This design was run with a modified .lib file in place of the original IHP SG13G2 PDK's. Gate delays, capacitances and power were changed (see the excerpt below), so these are not the results of the original IHP SG13G2. The PDK's .lef, .gds and wire RC files are unchanged.

<file path="src/rtl/datapath_ctrl.sv">
// Instruction sequencer for the 8-register datapath.
// Captures a 9-bit instruction {op, rx, ry} on run while idle. It then drives
// the register file, A, G and bus control lines over one cycle (mv, mvi) or
// three cycles (add, xor, sub). The final cycle of each instruction pulses
// done. Every output is decoded from the state register and the instruction
// register only, so run and instr have no combinational path to any output.
module datapath_ctrl #(
    parameter int IW   = 9,
    parameter int SELW = 4
) (
    input  logic            clk,
    input  logic            resetn,
    input  logic            run,
    input  logic [IW-1:0]   instr,
    output logic [SELW-1:0] reg_x_num,
    output logic [SELW-1:0] reg_y_num,
    output logic [1:0]      AddXor,
    output logic            A_in,
    output logic            G_in,
    output logic            G_out,
    output logic            Extern,
    output logic            R_in,
    output logic            done,
    output logic            busy,
    output logic            illegal
);

    typedef enum logic [1:0] {
        S_IDLE = 2'd0,
        S_T1   = 2'd1,
        S_T2   = 2'd2,
        S_T3   = 2'd3
    } state_t;

    localparam logic [2:0] OP_MV  = 3'b000;
    localparam logic [2:0] OP_MVI = 3'b001;
    localparam logic [2:0] OP_ADD = 3'b010;
    localparam logic [2:0] OP_XOR = 3'b011;
    localparam logic [2:0] OP_SUB = 3'b100;

    state_t          r_state;
    state_t          w_next;
    logic [IW-1:0]   r_ir;
    logic            r_ill;

    logic [2:0]      w_op;
    logic [SELW-1:0] w_rx;
    logic [SELW-1:0] w_ry;
    logic [1:0]      w_alu_sel;
    logic            w_is_alu;

    // Opcodes 000..100 are defined; 101..111 are rejected at capture.
    function automatic logic op_legal(input logic [2:0] op);
        return (op <= OP_SUB);
    endfunction

    // Map the ALU opcodes onto the AddXor encoding (00 add, 01 xor, 10 sub).
    function automatic logic [1:0] alu_code(input logic [2:0] op);
        logic [1:0] code;
        case (op)
            OP_XOR:  code = 2'b01;
            OP_SUB:  code = 2'b10;
            default: code = 2'b00;
        endcase
        return code;
    endfunction

    assign w_op      = r_ir[8:6];
    assign w_rx      = SELW'(r_ir[5:3]);
    assign w_ry      = SELW'(r_ir[2:0]);
    assign w_is_alu  = (w_op == OP_ADD) || (w_op == OP_XOR) || (w_op == OP_SUB);
    assign w_alu_sel = alu_code(w_op);

    // State, instruction register and illegal-opcode flag.
    always_ff @(posedge clk) begin
        if (!resetn) begin
            r_state <= S_IDLE;
            r_ir    <= '0;
            r_ill   <= 1'b0;
        end else begin
            r_state <= w_next;
            r_ill   <= (r_state == S_IDLE) && run && !op_legal(instr[8:6]);
            if ((r_state == S_IDLE) && run) begin
                r_ir <= instr;
            end
        end
    end

    // Next-state selection and control-line decode from state and IR.
    always_comb begin
        w_next    = r_state;
        reg_x_num = '0;
        reg_y_num = '0;
        AddXor    = 2'b00;
        A_in      = 1'b0;
        G_in      = 1'b0;
        G_out     = 1'b0;
        Extern    = 1'b0;
        R_in      = 1'b0;
        done      = 1'b0;
        busy      = (r_state != S_IDLE);
        illegal   = r_ill;

        case (r_state)
            S_IDLE: begin
                if (run && op_legal(instr[8:6])) begin
                    w_next = S_T1;
                end
            end
            S_T1: begin
                if (w_op == OP_MV) begin
                    reg_x_num = w_rx;
                    reg_y_num = w_ry;
                    R_in      = 1'b1;
                    done      = 1'b1;
                    w_next    = S_IDLE;
                end else if (w_op == OP_MVI) begin
                    reg_x_num = w_rx;
                    Extern    = 1'b1;
                    R_in      = 1'b1;
                    done      = 1'b1;
                    w_next    = S_IDLE;
                end else if (w_is_alu) begin
                    reg_y_num = w_rx;
                    A_in      = 1'b1;
                    AddXor    = w_alu_sel;
                    w_next    = S_T2;
                end else begin
                    w_next    = S_IDLE;
                end
            end
            S_T2: begin
                reg_y_num = w_ry;
                G_in      = 1'b1;
                AddXor    = w_alu_sel;
                w_next    = S_T3;
            end
            S_T3: begin
                reg_x_num = w_rx;
                G_out     = 1'b1;
                R_in      = 1'b1;
                done      = 1'b1;
                AddXor    = w_alu_sel;
                w_next    = S_IDLE;
            end
            default: begin
                w_next = S_IDLE;
            end
        endcase
    end

endmodule
</file>
<file path="config.mk">
export PLATFORM = ihp-sg13g2
export DESIGN_NAME = datapath_ctrl
export DESIGN_NICKNAME = d
export VERILOG_FILES = /design/src/rtl/datapath_ctrl.sv
export SDC_FILE = /design/constraint.sdc
export NUM_CORES = 1
export LEC_CHECK = 0
export BUFFER_PORTS_ARGS = -buffer_cell sg13g2_buf_2
export CAP_MARGIN = 20
export CORE_AREA = 25 25 88 91
export CTS_CLUSTER_SIZE = 6
export DETAILED_ROUTE_END_ITERATION = 7
export DIE_AREA = 0 0 113 116
export GPL_ROUTABILITY_DRIVEN = 0
export GPL_TIMING_DRIVEN = 0
export LIB_FILES = /design/modified/sg13g2_stdcell_typ_1p20V_25C.lib
export PLACE_DENSITY = 0.66
export SETUP_SLACK_MARGIN = 0.2
export SKIP_CTS_REPAIR_TIMING = 1
export SLEW_MARGIN = 0
export SYNTH_ARGS = -nofsm -noshare
export SYNTH_HDL_FRONTEND = slang
export SYNTH_SLANG_ARGS = --single-unit
</file>
<file path="constraint.sdc">
create_clock -name clk -period 1.2 [get_ports clk]
set_clock_uncertainty 0.1 [all_clocks]
set_input_delay 0.18 -clock clk [delete_from_list [all_inputs] [get_ports clk]]
set_output_delay 0.18 -clock clk [all_outputs]
set_load 0.005 [all_outputs]
</file>
<file path="ihp-sg13g2_excerpts/config.mk">
# Excerpt of ihp-sg13g2/config.mk
# The design's config.mk overrides what is set with ?=.
export DONT_USE_CELLS += \
sg13g2_lgcp_1 \
sg13g2_sighold \
sg13g2_slgcp_1 \
sg13g2_dfrbp_2
export MIN_ROUTING_LAYER    ?= Metal2
export MAX_ROUTING_LAYER    ?= Metal5
</file>
<file path="ihp-sg13g2_excerpts/tech.lef">
# Excerpt of ihp-sg13g2/lef/sg13g2_tech.lef
LAYER Metal1
  TYPE ROUTING ;
  DIRECTION HORIZONTAL ;
  PITCH 0.42 ;
  WIDTH 0.16 ;
END Metal1
LAYER Metal2
  TYPE ROUTING ;
  DIRECTION VERTICAL ;
  PITCH 0.48 ;
  WIDTH 0.20 ;
END Metal2
LAYER Metal3
  TYPE ROUTING ;
  DIRECTION HORIZONTAL ;
  PITCH 0.42 ;
  WIDTH 0.20 ;
END Metal3
LAYER Metal4
  TYPE ROUTING ;
  DIRECTION VERTICAL ;
  PITCH 0.48 ;
  WIDTH 0.20 ;
END Metal4
LAYER Metal5
  TYPE ROUTING ;
  DIRECTION HORIZONTAL ;
  PITCH 0.42 ;
  WIDTH 0.20 ;
END Metal5
# Excerpt of ihp-sg13g2/lef/sg13g2_stdcell.lef
SITE CoreSite
  CLASS CORE ;
  SIZE 0.48 BY 3.78 ;
END CoreSite
</file>
<file path="ihp-sg13g2_excerpts/setRC.tcl">
# Excerpt of ihp-sg13g2/setRC.tcl
# Resistance in kohm and capacitance in pF, per um of wire. Final timing uses extracted values instead.
set_layer_rc -layer Metal2 -resistance 2.53519E-03 -capacitance 1.69121E-04
set_layer_rc -layer Metal3 -resistance 1.54329E-03 -capacitance 1.82832E-04
set_layer_rc -layer Metal4 -resistance 6.31424E-04 -capacitance 1.66454E-04
set_layer_rc -layer Metal5 -resistance 6.84051E-04 -capacitance 8.57431E-05
set_wire_rc -signal -resistance 2.07259E-03 -capacitance 1.73072E-04
set_wire_rc -clock -resistance 2.48603E-03 -capacitance 1.44812E-04
</file>
<file path="ihp-sg13g2_excerpts/modified/cells.lib">
/* modified .lib: these are not the original PDK's values */
/* Excerpt of the modified library that the flow read. Cells: for some kinds of gate, the type with
   the most instances after synthesis (run 1). Some cells of the worst setup path after layout (run
   1) are included. Some of that path's arcs have their delay table, with only the index points near
   the path's slews and loads. Where several tables fit an arc's edges, the slowest sets its delay;
   tables that set no delay on this path are left out. Further tables are examples, with their first
   few index points only. Everything else is left out. */
/* /design/modified/sg13g2_stdcell_typ_1p20V_25C.lib (modified) */
library (sg13g2_stdcell_typ_1p20V_25C) {
  delay_model : table_lookup;
  capacitive_load_unit (1,pf);
  leakage_power_unit : "1pW";
  time_unit : "1ns";
  voltage_unit : "1V";
  nom_voltage : 1.2;
  power_lut_template (POWER_7x7ds1) {
    variable_1 : input_transition_time;
    variable_2 : total_output_net_capacitance;
  }
  lu_table_template (TIMING_DELAY_7x7ds1) {
    variable_1 : input_net_transition;
    variable_2 : total_output_net_capacitance;
  }
  power_lut_template (passive_POWER_7x1ds1) {
    variable_1 : input_transition_time;
  }
  cell (sg13g2_a21oi_1) {
    area : 9.072;
    cell_leakage_power : 130.504;
    pin (Y) {
      direction : "output";
      function : "!((A1*A2)+B1)";
      max_capacitance : 0.3;
      timing () {
        related_pin : "A1";
        timing_sense : negative_unate;
        timing_type : combinational;
        cell_rise (TIMING_DELAY_7x7ds1) {
          index_1 ("0.0186, 0.0966, 0.174");
          index_2 ("0.001, 0.0234, 0.039");
          values ( \
            "0.0318989, 0.121518, 0.18274", \
            "0.0494005, 0.14359, 0.205101", \
            "0.0589809, 0.162147, 0.224441" \
          );
        }
      }
      internal_power () {
        related_pin : "B1";
        rise_power (POWER_7x7ds1) {
          index_1 ("0.0186, 0.0966");
          index_2 ("0.001, 0.0234");
          values ( \
            "0.00235911, 0.00282981", \
            "0.00229658, 0.00256801" \
          );
        }
      }
    }
    pin (A1) {
      direction : "input";
      capacitance : 0.00204947;
    }
    pin (A2) {
      direction : "input";
      capacitance : 0.00207365;
    }
    pin (B1) {
      direction : "input";
      capacitance : 0.00195724;
    }
  }
  cell (sg13g2_and2_1) {
    area : 9.072;
    cell_leakage_power : 115.592;
    pin (X) {
      direction : "output";
      function : "(A*B)";
      max_capacitance : 0.3;
    }
    pin (A) {
      direction : "input";
      capacitance : 0.00177979;
    }
    pin (B) {
      direction : "input";
      capacitance : 0.00177528;
    }
  }
  cell (sg13g2_and3_1) {
    area : 12.7008;
    pin (X) {
      direction : "output";
      function : "(A*B*C)";
      max_capacitance : 0.3;
      timing () {
        related_pin : "A";
        timing_sense : positive_unate;
        timing_type : combinational;
        cell_rise (TIMING_DELAY_7x7ds1) {
          index_1 ("0.0186, 0.0966");
          index_2 ("0.001, 0.0234");
          values ( \
            "0.0890014, 0.163853", \
            "0.120483, 0.19584" \
          );
        }
      }
    }
    pin (A) {
      direction : "input";
      capacitance : 0.001775;
    }
    pin (B) {
      direction : "input";
      capacitance : 0.00176009;
    }
    pin (C) {
      direction : "input";
      capacitance : 0.00176574;
    }
  }
  cell (sg13g2_buf_1) {
    area : 7.2576;
    cell_leakage_power : 188.642;
    pin (X) {
      direction : "output";
      function : "A";
      max_capacitance : 0.3;
    }
    pin (A) {
      direction : "input";
      capacitance : 0.00194652;
    }
  }
  cell (sg13g2_buf_2) {
    area : 9.072;
    pin (X) {
      direction : "output";
      function : "A";
      max_capacitance : 0.6;
      timing () {
        related_pin : "A";
        timing_sense : positive_unate;
        timing_type : combinational;
        cell_rise (TIMING_DELAY_7x7ds1) {
          index_1 ("0.0186, 0.0966");
          index_2 ("0.001, 0.0468, 0.078");
          values ( \
            "0.0420512, 0.0946515, 0.127475", \
            "0.0701313, 0.123542, 0.15633" \
          );
        }
      }
    }
    pin (A) {
      direction : "input";
      capacitance : 0.00225256;
    }
  }
  cell (sg13g2_dfrbpq_1) {
    area : 48.9888;
    cell_leakage_power : 449.254;
    pin (Q) {
      direction : "output";
      function : "IQ";
      max_capacitance : 0.3;
    }
    pin (CLK) {
      direction : "input";
      capacitance : 0.00202187;
      internal_power () {
        rise_power (passive_POWER_7x1ds1) {
          index_1 ("0.0186, 0.0966, 0.174");
          values ( \
            "0.0122619, 0.0118332, 0.0118625" \
          );
        }
      }
    }
    pin (D) {
      direction : "input";
      capacitance : 0.00103632;
    }
    pin (RESET_B) {
      direction : "input";
      capacitance : 0.00371326;
    }
    ff (IQ,IQN) {
      clear : "RESET_B'";
      clocked_on : "CLK";
      next_state : "D";
    }
  }
  cell (sg13g2_dfrbpq_2) {
    area : 50.8032;
    pin (Q) {
      direction : "output";
      function : "IQ";
      max_capacitance : 0.6;
      timing () {
        related_pin : "CLK";
        timing_sense : non_unate;
        timing_type : rising_edge;
        cell_rise (TIMING_DELAY_7x7ds1) {
          index_1 ("0.0186, 0.0966, 0.174");
          index_2 ("0.001, 0.0468");
          values ( \
            "0.125609, 0.179434", \
            "0.153771, 0.207589", \
            "0.173036, 0.226842" \
          );
        }
      }
    }
    pin (CLK) {
      direction : "input";
      capacitance : 0.00202871;
    }
    pin (D) {
      direction : "input";
      capacitance : 0.00103899;
    }
    pin (RESET_B) {
      direction : "input";
      capacitance : 0.00374543;
    }
    ff (IQ,IQN) {
      clear : "RESET_B'";
      clocked_on : "CLK";
      next_state : "D";
    }
  }
  cell (sg13g2_inv_1) {
    area : 5.4432;
    cell_leakage_power : 58.593;
    pin (Y) {
      direction : "output";
      function : "!(A)";
      max_capacitance : 0.3;
      timing () {
        related_pin : "A";
        timing_sense : negative_unate;
        timing_type : combinational;
        cell_rise (TIMING_DELAY_7x7ds1) {
          index_1 ("0.0186, 0.0966, 0.174");
          index_2 ("0.001, 0.0234");
          values ( \
            "0.0129558, 0.053485", \
            "0.025095, 0.0802488", \
            "0.0311594, 0.101449" \
          );
        }
      }
    }
    pin (A) {
      direction : "input";
      capacitance : 0.00260938;
    }
  }
  cell (sg13g2_nand3_1) {
    area : 9.072;
    cell_leakage_power : 113.34;
    pin (Y) {
      direction : "output";
      function : "!(A*B*C)";
      max_capacitance : 0.3;
      timing () {
        related_pin : "A";
        timing_sense : negative_unate;
        timing_type : combinational;
        cell_rise (TIMING_DELAY_7x7ds1) {
          index_1 ("0.0186, 0.0966, 0.174");
          index_2 ("0.001, 0.0234");
          values ( \
            "0.0143464, 0.0500568", \
            "0.0276048, 0.0741261", \
            "0.0341838, 0.0932529" \
          );
        }
      }
      internal_power () {
        related_pin : "C";
        rise_power (POWER_7x7ds1) {
          index_1 ("0.0186, 0.0966, 0.174");
          index_2 ("0.001, 0.0234, 0.039");
          values ( \
            "0.00249136, 0.00250398, 0.00246202", \
            "0.00226645, 0.00239096, 0.00238482", \
            "0.00232989, 0.00233121, 0.00236488" \
          );
        }
      }
    }
    pin (A) {
      direction : "input";
      capacitance : 0.00227502;
    }
    pin (B) {
      direction : "input";
      capacitance : 0.0023775;
    }
    pin (C) {
      direction : "input";
      capacitance : 0.00235354;
    }
  }
  cell (sg13g2_nor2b_2) {
    area : 12.7008;
    cell_leakage_power : 177.415;
    pin (Y) {
      direction : "output";
      function : "!(A+!B_N)";
      max_capacitance : 0.6;
      timing () {
        related_pin : "B_N";
        timing_sense : positive_unate;
        timing_type : combinational;
        cell_rise (TIMING_DELAY_7x7ds1) {
          index_1 ("0.0186, 0.0966");
          index_2 ("0.001, 0.0468, 0.078");
          values ( \
            "0.0777717, 0.211842, 0.300742", \
            "0.115418, 0.249606, 0.338788" \
          );
        }
      }
    }
    pin (A) {
      direction : "input";
      capacitance : 0.00487762;
    }
    pin (B_N) {
      direction : "input";
      capacitance : 0.0023052;
    }
  }
  cell (sg13g2_o21ai_1) {
    area : 9.072;
    cell_leakage_power : 127.906;
    pin (Y) {
      direction : "output";
      function : "!((A1+A2)*B1)";
      max_capacitance : 0.3;
      timing () {
        related_pin : "A1";
        timing_sense : negative_unate;
        timing_type : combinational;
        cell_fall (TIMING_DELAY_7x7ds1) {
          index_1 ("0.0186, 0.0966");
          index_2 ("0.001, 0.0234");
          values ( \
            "0.0407816, 0.124418", \
            "0.0644267, 0.155368" \
          );
        }
      }
      timing () {
        related_pin : "B1";
        timing_sense : negative_unate;
        timing_type : combinational;
        when : "(!A1 * A2)";
        cell_rise (TIMING_DELAY_7x7ds1) {
          index_1 ("0.0186, 0.0966");
          index_2 ("0.001, 0.0234, 0.039");
          values ( \
            "0.0230659, 0.0913994, 0.137413", \
            "0.043993, 0.129585, 0.176599" \
          );
        }
      }
    }
    pin (A1) {
      direction : "input";
      capacitance : 0.00310183;
    }
    pin (A2) {
      direction : "input";
      capacitance : 0.00307335;
    }
    pin (B1) {
      direction : "input";
      capacitance : 0.00295286;
    }
  }
  cell (sg13g2_tiehi) {
    area : 7.2576;
    cell_leakage_power : 58.0661;
    pin (L_HI) {
      direction : "output";
      function : "1";
    }
  }
}
</file>
# results with the modified .lib
# ---- Word level (Yosys, flattened, before mapping)
# Cells that the tools add are included.
dict set report totals {
  wordCells 50
  latchBits 0
  out_inout_bits 18
  inputBits 12
  mem_bits_rw 0
  romBits 0
  ff_bits 12
  memories 0
}
dict set report op_classes {
  n_shift 0
  n_reduce_logical 10
  bitwise 0
  magnitude_cmp 1
  n_mux 28
  addsub 0
  eq_ne 8
  n_div 0
  n_mul 0
}
# operator count
set ops {}
lappend ops {{2-to-1 mux 3 bit} 5}
lappend ops {{2-to-1 mux 2 bit} 7}
lappend ops {{one-hot mux 3 bit (2 select lines)} 2}
lappend ops {{2-to-1 mux 1 bit} 10}
lappend ops {{one-hot mux 2 bit (2 select lines)} 2}
lappend ops {{one-hot mux 2 bit (4 select lines)} 1}
lappend ops {{== test 3 x 2 -> 1 bit, second input constant} 2}
lappend ops {{== test 2 bit, second input constant} 2}
lappend ops {{== test 3 x 1 -> 1 bit, second input constant} 1}
lappend ops {{== test 3 bit, second input constant} 1}
lappend ops {{less-or-equal comparator 3 bit, second input constant} 1}
lappend ops {{logical AND 1 bit} 3}
lappend ops {{zero test 3 bit} 1}
lappend ops {{== test 2 x 1 -> 1 bit, second input constant} 1}
lappend ops {{zero test 2 bit} 1}
lappend ops {{logical OR 1 bit} 2}
lappend ops {{!= test 2 x 1 -> 1 bit, second input constant} 1}
lappend ops {{one-hot mux 1 bit (2 select lines)} 1}
lappend ops {{nonzero test 2 bit} 1}
lappend ops {{OR reduction 2 bit} 1}
lappend ops {{zero test 1 bit} 1}

# ---- Depth between registers and ports, before layout
# Gate-level depths: netlist (run 1).
dict set report logic_depth {
  ltp_word 7
  ltp_mapped 5
  ltp_nobuf 4
}

# ---- Worst setup path after synthesis (run 1)
# Ideal clock, no wire load.
dict set report synth_path {
  path_type {reg-to-output}
  start {register r_state[0]}
  end {output port reg_y_num[0]}
  arrival_ns 0.500
  required_ns 0.920
  n_path_buf 0
  setup_slack_ns 0.420
  path_stages_with_launch 5
  cell_sequence {dfrbpq_1 -> nor2b_2 -> and3_1 -> o21ai_1 -> o21ai_1}
}
dict set report synth_via {
  elab_chain_len 2
  word_cells_on_any_way 3
  cone_classes {eq/ne (2); mux (1)}
}
# item line
set synth_rtl {}
lappend synth_rtl {{start, declared} 41} ;# state_t r_state;
lappend synth_rtl {{start signal, assigned} 81} ;# r_state <= w_next;
lappend synth_rtl {{== test 2 bit or == test 2 x 1 -> 1 bit (tied branches)} 104} ;# case (r_state)
lappend synth_rtl {{one-hot mux 3 bit (2 select lines) *} 104}
lappend synth_rtl {{end, declared} 16} ;# output logic [SELW-1:0] reg_y_num,
# Mark *: on every way between the ends. The rest lies on a longest branch, timed or not.

# ---- Final worst setup path (run 1)
dict set report layout_path {
  start {register r_state[0]}
  end {output port reg_y_num[2]}
}
# The elaborated chain is that of the path after synthesis.

# ---- Use of the excerpt's cells after synthesis (run 1)
# cell count area_um2
set synth_cell_usage {}
lappend synth_cell_usage {dfrbpq_1 12 587.9}
lappend synth_cell_usage {a21oi_1 11 99.8}
lappend synth_cell_usage {nand3_1 9 81.6}
lappend synth_cell_usage {inv_1 9 49.0}
lappend synth_cell_usage {o21ai_1 8 72.6}
lappend synth_cell_usage {and2_1 5 45.4}
lappend synth_cell_usage {buf_1 5 36.3}
lappend synth_cell_usage {and3_1 3 38.1}
lappend synth_cell_usage {nor2b_2 3 38.1}
lappend synth_cell_usage {buf_2 1 9.1}
lappend synth_cell_usage {tiehi 1 7.3}
lappend synth_cell_usage {{other types (8)} 18 156.0}
lappend synth_cell_usage {{all cells} 85 1221.1}

# ---- Worst setup path after layout (run 1), arc by arc
# With extracted wires. A load is pins plus wire; the timer also models wire resistance, so a delay can differ from the table's value at that load.
dict set report layout_launch {
  path_type {reg-to-output}
  launch_clock_arrival_ns 0.1152
}
# cell pins edges wire_delay_in_ns input_transition_ns fanout load_pF cell_delay_ns out_arrival_ns
set layout_arcs {}
lappend layout_arcs {dfrbpq_2 {CLK to Q} {rise to rise} 0.0000 0.0433 5 0.0198 0.1565 0.2717}
lappend layout_arcs {nor2b_2 {B_N to Y} {rise to rise} 0.0002 0.0394 3 0.0090 0.1111 0.3830}
lappend layout_arcs {and3_1 {A to X} {rise to rise} 0.0000 0.0596 3 0.0127 0.1448 0.5279}
lappend layout_arcs {o21ai_1 {A1 to Y} {rise to fall} 0.0001 0.0672 1 0.0036 0.0655 0.5935}
lappend layout_arcs {o21ai_1 {B1 to Y} {fall to rise} 0.0000 0.0395 1 0.0060 0.0451 0.6386}
lappend layout_arcs {buf_2 {A to X} {rise to rise} 0.0001 0.0830 1 0.0116 0.0775 0.7162}
dict set report layout_path_end {
  arrival_ns 0.7163
  required_ns 0.9200
  setup_slack_ns 0.2037
}

# results with the modified .lib
==> results of run 1 <==
## per-layer routing
layer	part of all wire	wire [um]	GRT usage
Metal5	0	0	0
Metal4	0.029	86	0
Metal3	0.39	1170	0.0445
Metal2	0.58	1750	0.0911
## path summary, 6_finish.rpt
kind,startpoint,endpoint,slack [ns],cells past startpoint
worst max-delay path,r_state[0],reg_y_num[2],0.20,5
worst min-delay path,instr[2],r_ir[2],0.07,3
worst max register to register,r_state[0],illegal,0.31,7
worst min register to register,r_ir[1],r_ir[1],0.11,2
## layout make-up
class,count,area share
repair buffers,36,0.189
multi-input cells,56,0.319
plain buffers,6,0.0274
flip-flops and latches,12,0.357
inverters,9,0.0296
tie cells,14,0.0614
clock buffers,3,0.0164
## kinds of logic after synthesis
| kind of cell | Yosys count | share of synthesized area |
|---|---|---|
| compound gates | 19 | 0.141 |
| other cells | 2 | 0.0119 |
| buf+inv | 15 | 0.0773 |
| flops | 12 | 0.481 |
| simple gates | 37 | 0.288 |
## registers in the layout, indices dropped and copies added (netlist names)
| signal | flops |
|---|---|
| r_ir | 9 |
| illegal | 1 |
| r_state | 2 |
## stage by stage
stage	power [mW]	setup WS, ns	util
final	0.886	0.204	0.413
after global routing	0.921	0.149	0.413
after CTS	0.884	0.143	0.401
after detailed placement	0.751	0.282	0.395
after global placement	0.742	0.293	0.387
after floorplan	0.700	0.420	-
## placed cells by master, fill, tap and decap left out
cell type  netlist  final
a21oi_1         11     11
o21ai_1          8      8
nor2_1           1      1
buf_2            1     32
nand2_2          1      1
nor3_2           1      1
nor2b_2          3      4
nand3_1          9      9
dfrbpq_2         0      2
tielo            1      2
nor2_2           2      2
tiehi            1     12
nor3_1           2      2
and3_1           3      3
nand2_1          9      9
inv_1            9      9
buf_1            5     13
dfrbpq_1        12     10
and2_1           5      5
## worst max-delay path: stages, from the launching register on
cell and delay, ns:
dfrbpq_2 0.16, nor2b_2 0.11, and3_1 0.14, o21ai_1 0.07
o21ai_1 0.05, buf_2 0.08
## power by group through the flow
| stage | Sequential [mW] | Combinational [mW] | Clock (mW) |
|---|---|---|---|
| 2_1_floorplan | 0.645 | 0.0545 | 0 |
| 3_3_place_gp | 0.648 | 0.0948 | 0 |
| 3_5_place_dp | 0.648 | 0.102 | 0 |
| 4_1_cts | 0.641 | 0.103 | 0.140 |
| 5_1_grt | 0.642 | 0.123 | 0.155 |
| 6_report | 0.642 | 0.109 | 0.135 |
==> results.yml, run 1 <==
floorplanning:
  ios: 30
  row_count: 17
  tap_cells: 0
  die_h_um: 116
  initial_utilization: 0.305
  die_w_um: 113
  die-area_sq_um: 13100
  core_sq_um: 4010
clock_tree:
  htreeDepth: 1
  root_buffer: "buf_2"
  cts_buffers: 3
  cts_tree: "built"
  cts_sinks: 12
  path_clk_slew_ns: 0.04
  clockBufferDepth: 2
  clock_latency_ns: 0.12
logic_synthesis:
  synth_area_leaders: "dfrbpq_1 48%, a21oi_1 8.2%, nand3_1 6.7%, o21ai_1 5.9%, nand2_1 5.3%"
  synth-seq-area-share: 0.481
  yosysMostFrequentCell: "dfrbpq_1"
  syn-cell-area_sq_um: 1220
  synth_top_area_cell: "dfrbpq_1"
  synth_cell_types: 19
  synth_top_area_frac: 0.481
  ys_seq_elements: 12
  syn_inst: 85
  yosys_warnings: 1
  synth_common_cells: "12 x dfrbpq_1, 11 x a21oi_1, 9 x inv_1, 9 x nand2_1, 9 x nand3_1"
  syn_area_per_cell_sq_um: 14.4
  ys_dominant_reg_cell: "dfrbpq_1"
sta:
  rsz0062_at_grt: "yes"
  finalHoldViolations: 0
  drv_fanout: 0
  tightest_slew_ns: 0.114
  finalCritPeriodShare: 0.830
  finalSetupTns_ns: 0
  hold_ws_ns: 0.0739
  slew_viol_final: 0
  maxSlewHeadroom: 0.955
  fin_crit_ns: 0.996
  setup_viol: 0
  fmax_mhz: 1000
run:
  max_cap_violations: 0
global_route:
  grt_start_max_net_pins: 9
  grt_usage: 0.0327
  grt_pass1_wl_um: 4680
  grt_overflow: 0
  antenna_found_initial: 0
  grt_pass1_vias: 687
detailed_routing:
  dr.pass1.iters: 4
  drc: 0
  ant_nets: 0
  viasPerCell: 4.93
  finalWirelength_um: 3020
  drt_iter0_markers: 50
  wl_per_cell_um: 22.2
  vias: 670
critical_path:
  cp_max_fo: 5
  start_kind: "flip-flop"
  cp-end-kind: "output pin"
  worstPathArrival_ns: 0.72
  crit_type: "reg2out"
  required_ns: 0.92
pwr:
  power.share.combinational: 0.123
  seqPwrFrac: 0.725
  p_clk_frac: 0.152
  leakage_nw: 158
  p_sw_frac: 0.143
  p_int_uw: 759
  ir_drop_v: 0.00328
  p_switching_uw: 127
  power_density_nw_per_um2: 535
finish:
  diodes: 0
  area_growth_syn_to_layout_pct: 35.5
  final_cell_count_no_fill: 136
  final_area_sq_um: 1650
  nets: 150
  seqCellArea_sq_um: 591
  drive_gt1_frac: 0.309
  multiInputGateArea_sq_um: 528
  num-fill-cells: 268
min_path:
  hold_class: "in2reg"
place:
  dp.cells: 128
  dp_hpwl_um: 2510
  portBuffers: 27
  place_area_sq_um: 1580
outcome:
  status: "completed"
Power figures use the tool's default switching activity.
==> inputs of run 2 (changes only) <==
==> constraint.sdc (replaced) <==
create_clock -name clk -period 0.94 [get_ports clk]
set_clock_uncertainty 0.1 [all_clocks]
set_input_delay 0.141 -clock clk [delete_from_list [all_inputs] [get_ports clk]]
set_output_delay 0.141 -clock clk [all_outputs]
set_load 0.005 [all_outputs]
# results with the modified .lib
==> results.yml, run 2 (same netlist as run 1, synthesis figures left out) <==
finish:
  final_util: 0.438
  largest_register_ffs: 9
  nets: 158
  diodes: 0
  area_growth_syn_to_layout_pct: 44.0
  drive_gt1_frac: 0.340
  final_common_cell: "buf_2"
  final_cell_mix: "32 x buf_2, 19 x buf_1, 12 x tiehi, 11 x a21oi_1"
  final_cell_count_no_fill: 144
  regMostFlops: "r_ir"
detailed_routing:
  wl_per_cell_um: 21.2
  drc: 0
  dr.pass1.iters: 4
  ant_nets: 0
  viasPerCell: 4.99
  vias: 718
  finalWirelength_um: 3050
  drt_iter0_markers: 38
sta:
  finalHoldViolations: 0
  fin_ws_ns: -0.0211
  fmax_mhz: 1040
  rsz0062_at_grt: "yes"
  drv_fanout: 0
  fin_crit_ns: 0.961
  maxSlewHeadroom: 0.950
  setup_viol: 3
  slew_viol_final: 0
  finalCritPeriodShare: 1.02
  tightest_slew_ns: 0.126
floorplanning:
  core_sq_um: 4010
  ios: 30
  die_w_um: 113
  initial_utilization: 0.305
  tap_cells: 0
  die-area_sq_um: 13100
  die_h_um: 116
  row_count: 17
pwr:
  power.share.combinational: 0.144
  ir_drop_v: 0.00528
  leakage_nw: 154
  seqPwrFrac: 0.708
  p_switching_uw: 165
  power_density_nw_per_um2: 659
  p_int_uw: 994
  p_clk_frac: 0.148
  p_sw_frac: 0.143
critical_path:
  cp_max_fo: 5
  slowest_delay_ns: 0.16
  cp-end-kind: "output pin"
  start_kind: "flip-flop"
  crit_family: "simple AND/OR/NAND/NOR gates"
  slowest_stage: "dfrbpq_2"
  cp_common_cell: "o21ai_1"
  required_ns: 0.70
  worstPathArrival_ns: 0.72
  crit_chain: "nor2b_2, and3_2, o21ai_1, o21ai_1, buf_2"
  path_buf_inv: 1
  crit_type: "reg2out"
outcome:
  violations: "setup timing"
  status: "finished, violations left"
place:
  dp_hpwl_um: 2430
  place_ws_ns: 0.0606
  dp.cells: 128
  portBuffers: 27
clock_tree:
  path_clk_slew_ns: 0.05
  cts_sinks: 12
  clock_latency_ns: 0.12
  clockBufferDepth: 2
  htreeDepth: 1
  cts_buffers: 3
  root_buffer: "buf_2"
  cts_tree: "built"
global_route:
  use_metal3: 0.0442
  antenna_found_initial: 0
  grt_busiest_layer: "Metal2"
  use_metal2: 0.0879
  grt_use_metal4: 0
  grt_pass1_wl_um: 4380
  grt_usage: 0.0319
  grt_overflow: 0
  grt_start_max_net_pins: 9
  grt_pass1_vias: 663
min_path:
  hold_class: "in2reg"
run:
  max_cap_violations: 0
run 2: changes by cell type in the layout (fill, tap and decap cells not counted), moves of 2 or more:
| cell | change |
|---|---|
| dfrbpq_2 | +2 |
| buf_8 | +2 |
| buf_1 | +6 |
| dfrbpq_1 | -2 |
run 2: worst min-delay path: cells and delay by family:
family                 cells  cell delay [ns]
buffers and inverters      1             0.04
AO/OA/AOI/OAI              1             0.03
AND/OR/NAND/NOR            1             0.02
run 2: worst paths after layout:
path / start / endpoint / slack (ns) / cells after the start
setup / recovery: r_state[0] / reg_y_num[1] / -0.02 / 5
hold / removal: instr[7] / r_ir[7] / 0.04 / 3
setup reg to reg: r_state[1] / illegal / 0.18 / 7
hold reg to reg: r_ir[1] / r_ir[1] / 0.10 / 2
run 2: area by class of cell:
class	instances	area (sq um)
Sequential cell	12	595
Buffer	6	45.4
Multi-Input combinational cell	56	535
Timing Repair Buffer	44	403
Inverter	9	50.8
Clock buffer	3	27.2
Fill cell	260	2250
Tie cell	14	102
run 2: per-layer routing:
layer   wire length (um)  up-vias
Metal5                 0        -
Metal2              1700      311
Metal4               102        0
Metal1                 -      390
Metal3              1250       17
run 2: power groups by stage:
stage / Clock (mW) / Combinational, mW / Sequential [mW]
finish: 0.172 / 0.167 / 0.821
global route: 0.204 / 0.185 / 0.821
CTS: 0.179 / 0.131 / 0.818
detailed placement: 0 / 0.130 / 0.827
global placement: 0 / 0.120 / 0.827
floorplan: 0 / 0.0695 / 0.824
run 2: stage by stage:
| step | hold WS, ns | instance area, sq um | power [mW] | setup TNS, ns |
|---|---|---|---|---|
| final | 0.0359 | 1760 | 1.16 | -0.0586 |
| after global routing | 0.0234 | 1760 | 1.21 | -0.288 |
| after CTS | 0.0304 | 1610 | 1.13 | -0.236 |
| after detailed placement | 0.0965 | 1580 | 0.957 | 0 |
| after global placement | 0.0939 | 1550 | 0.947 | 0 |
| after floorplan | 0.0867 | 1310 | 0.893 | 0 |
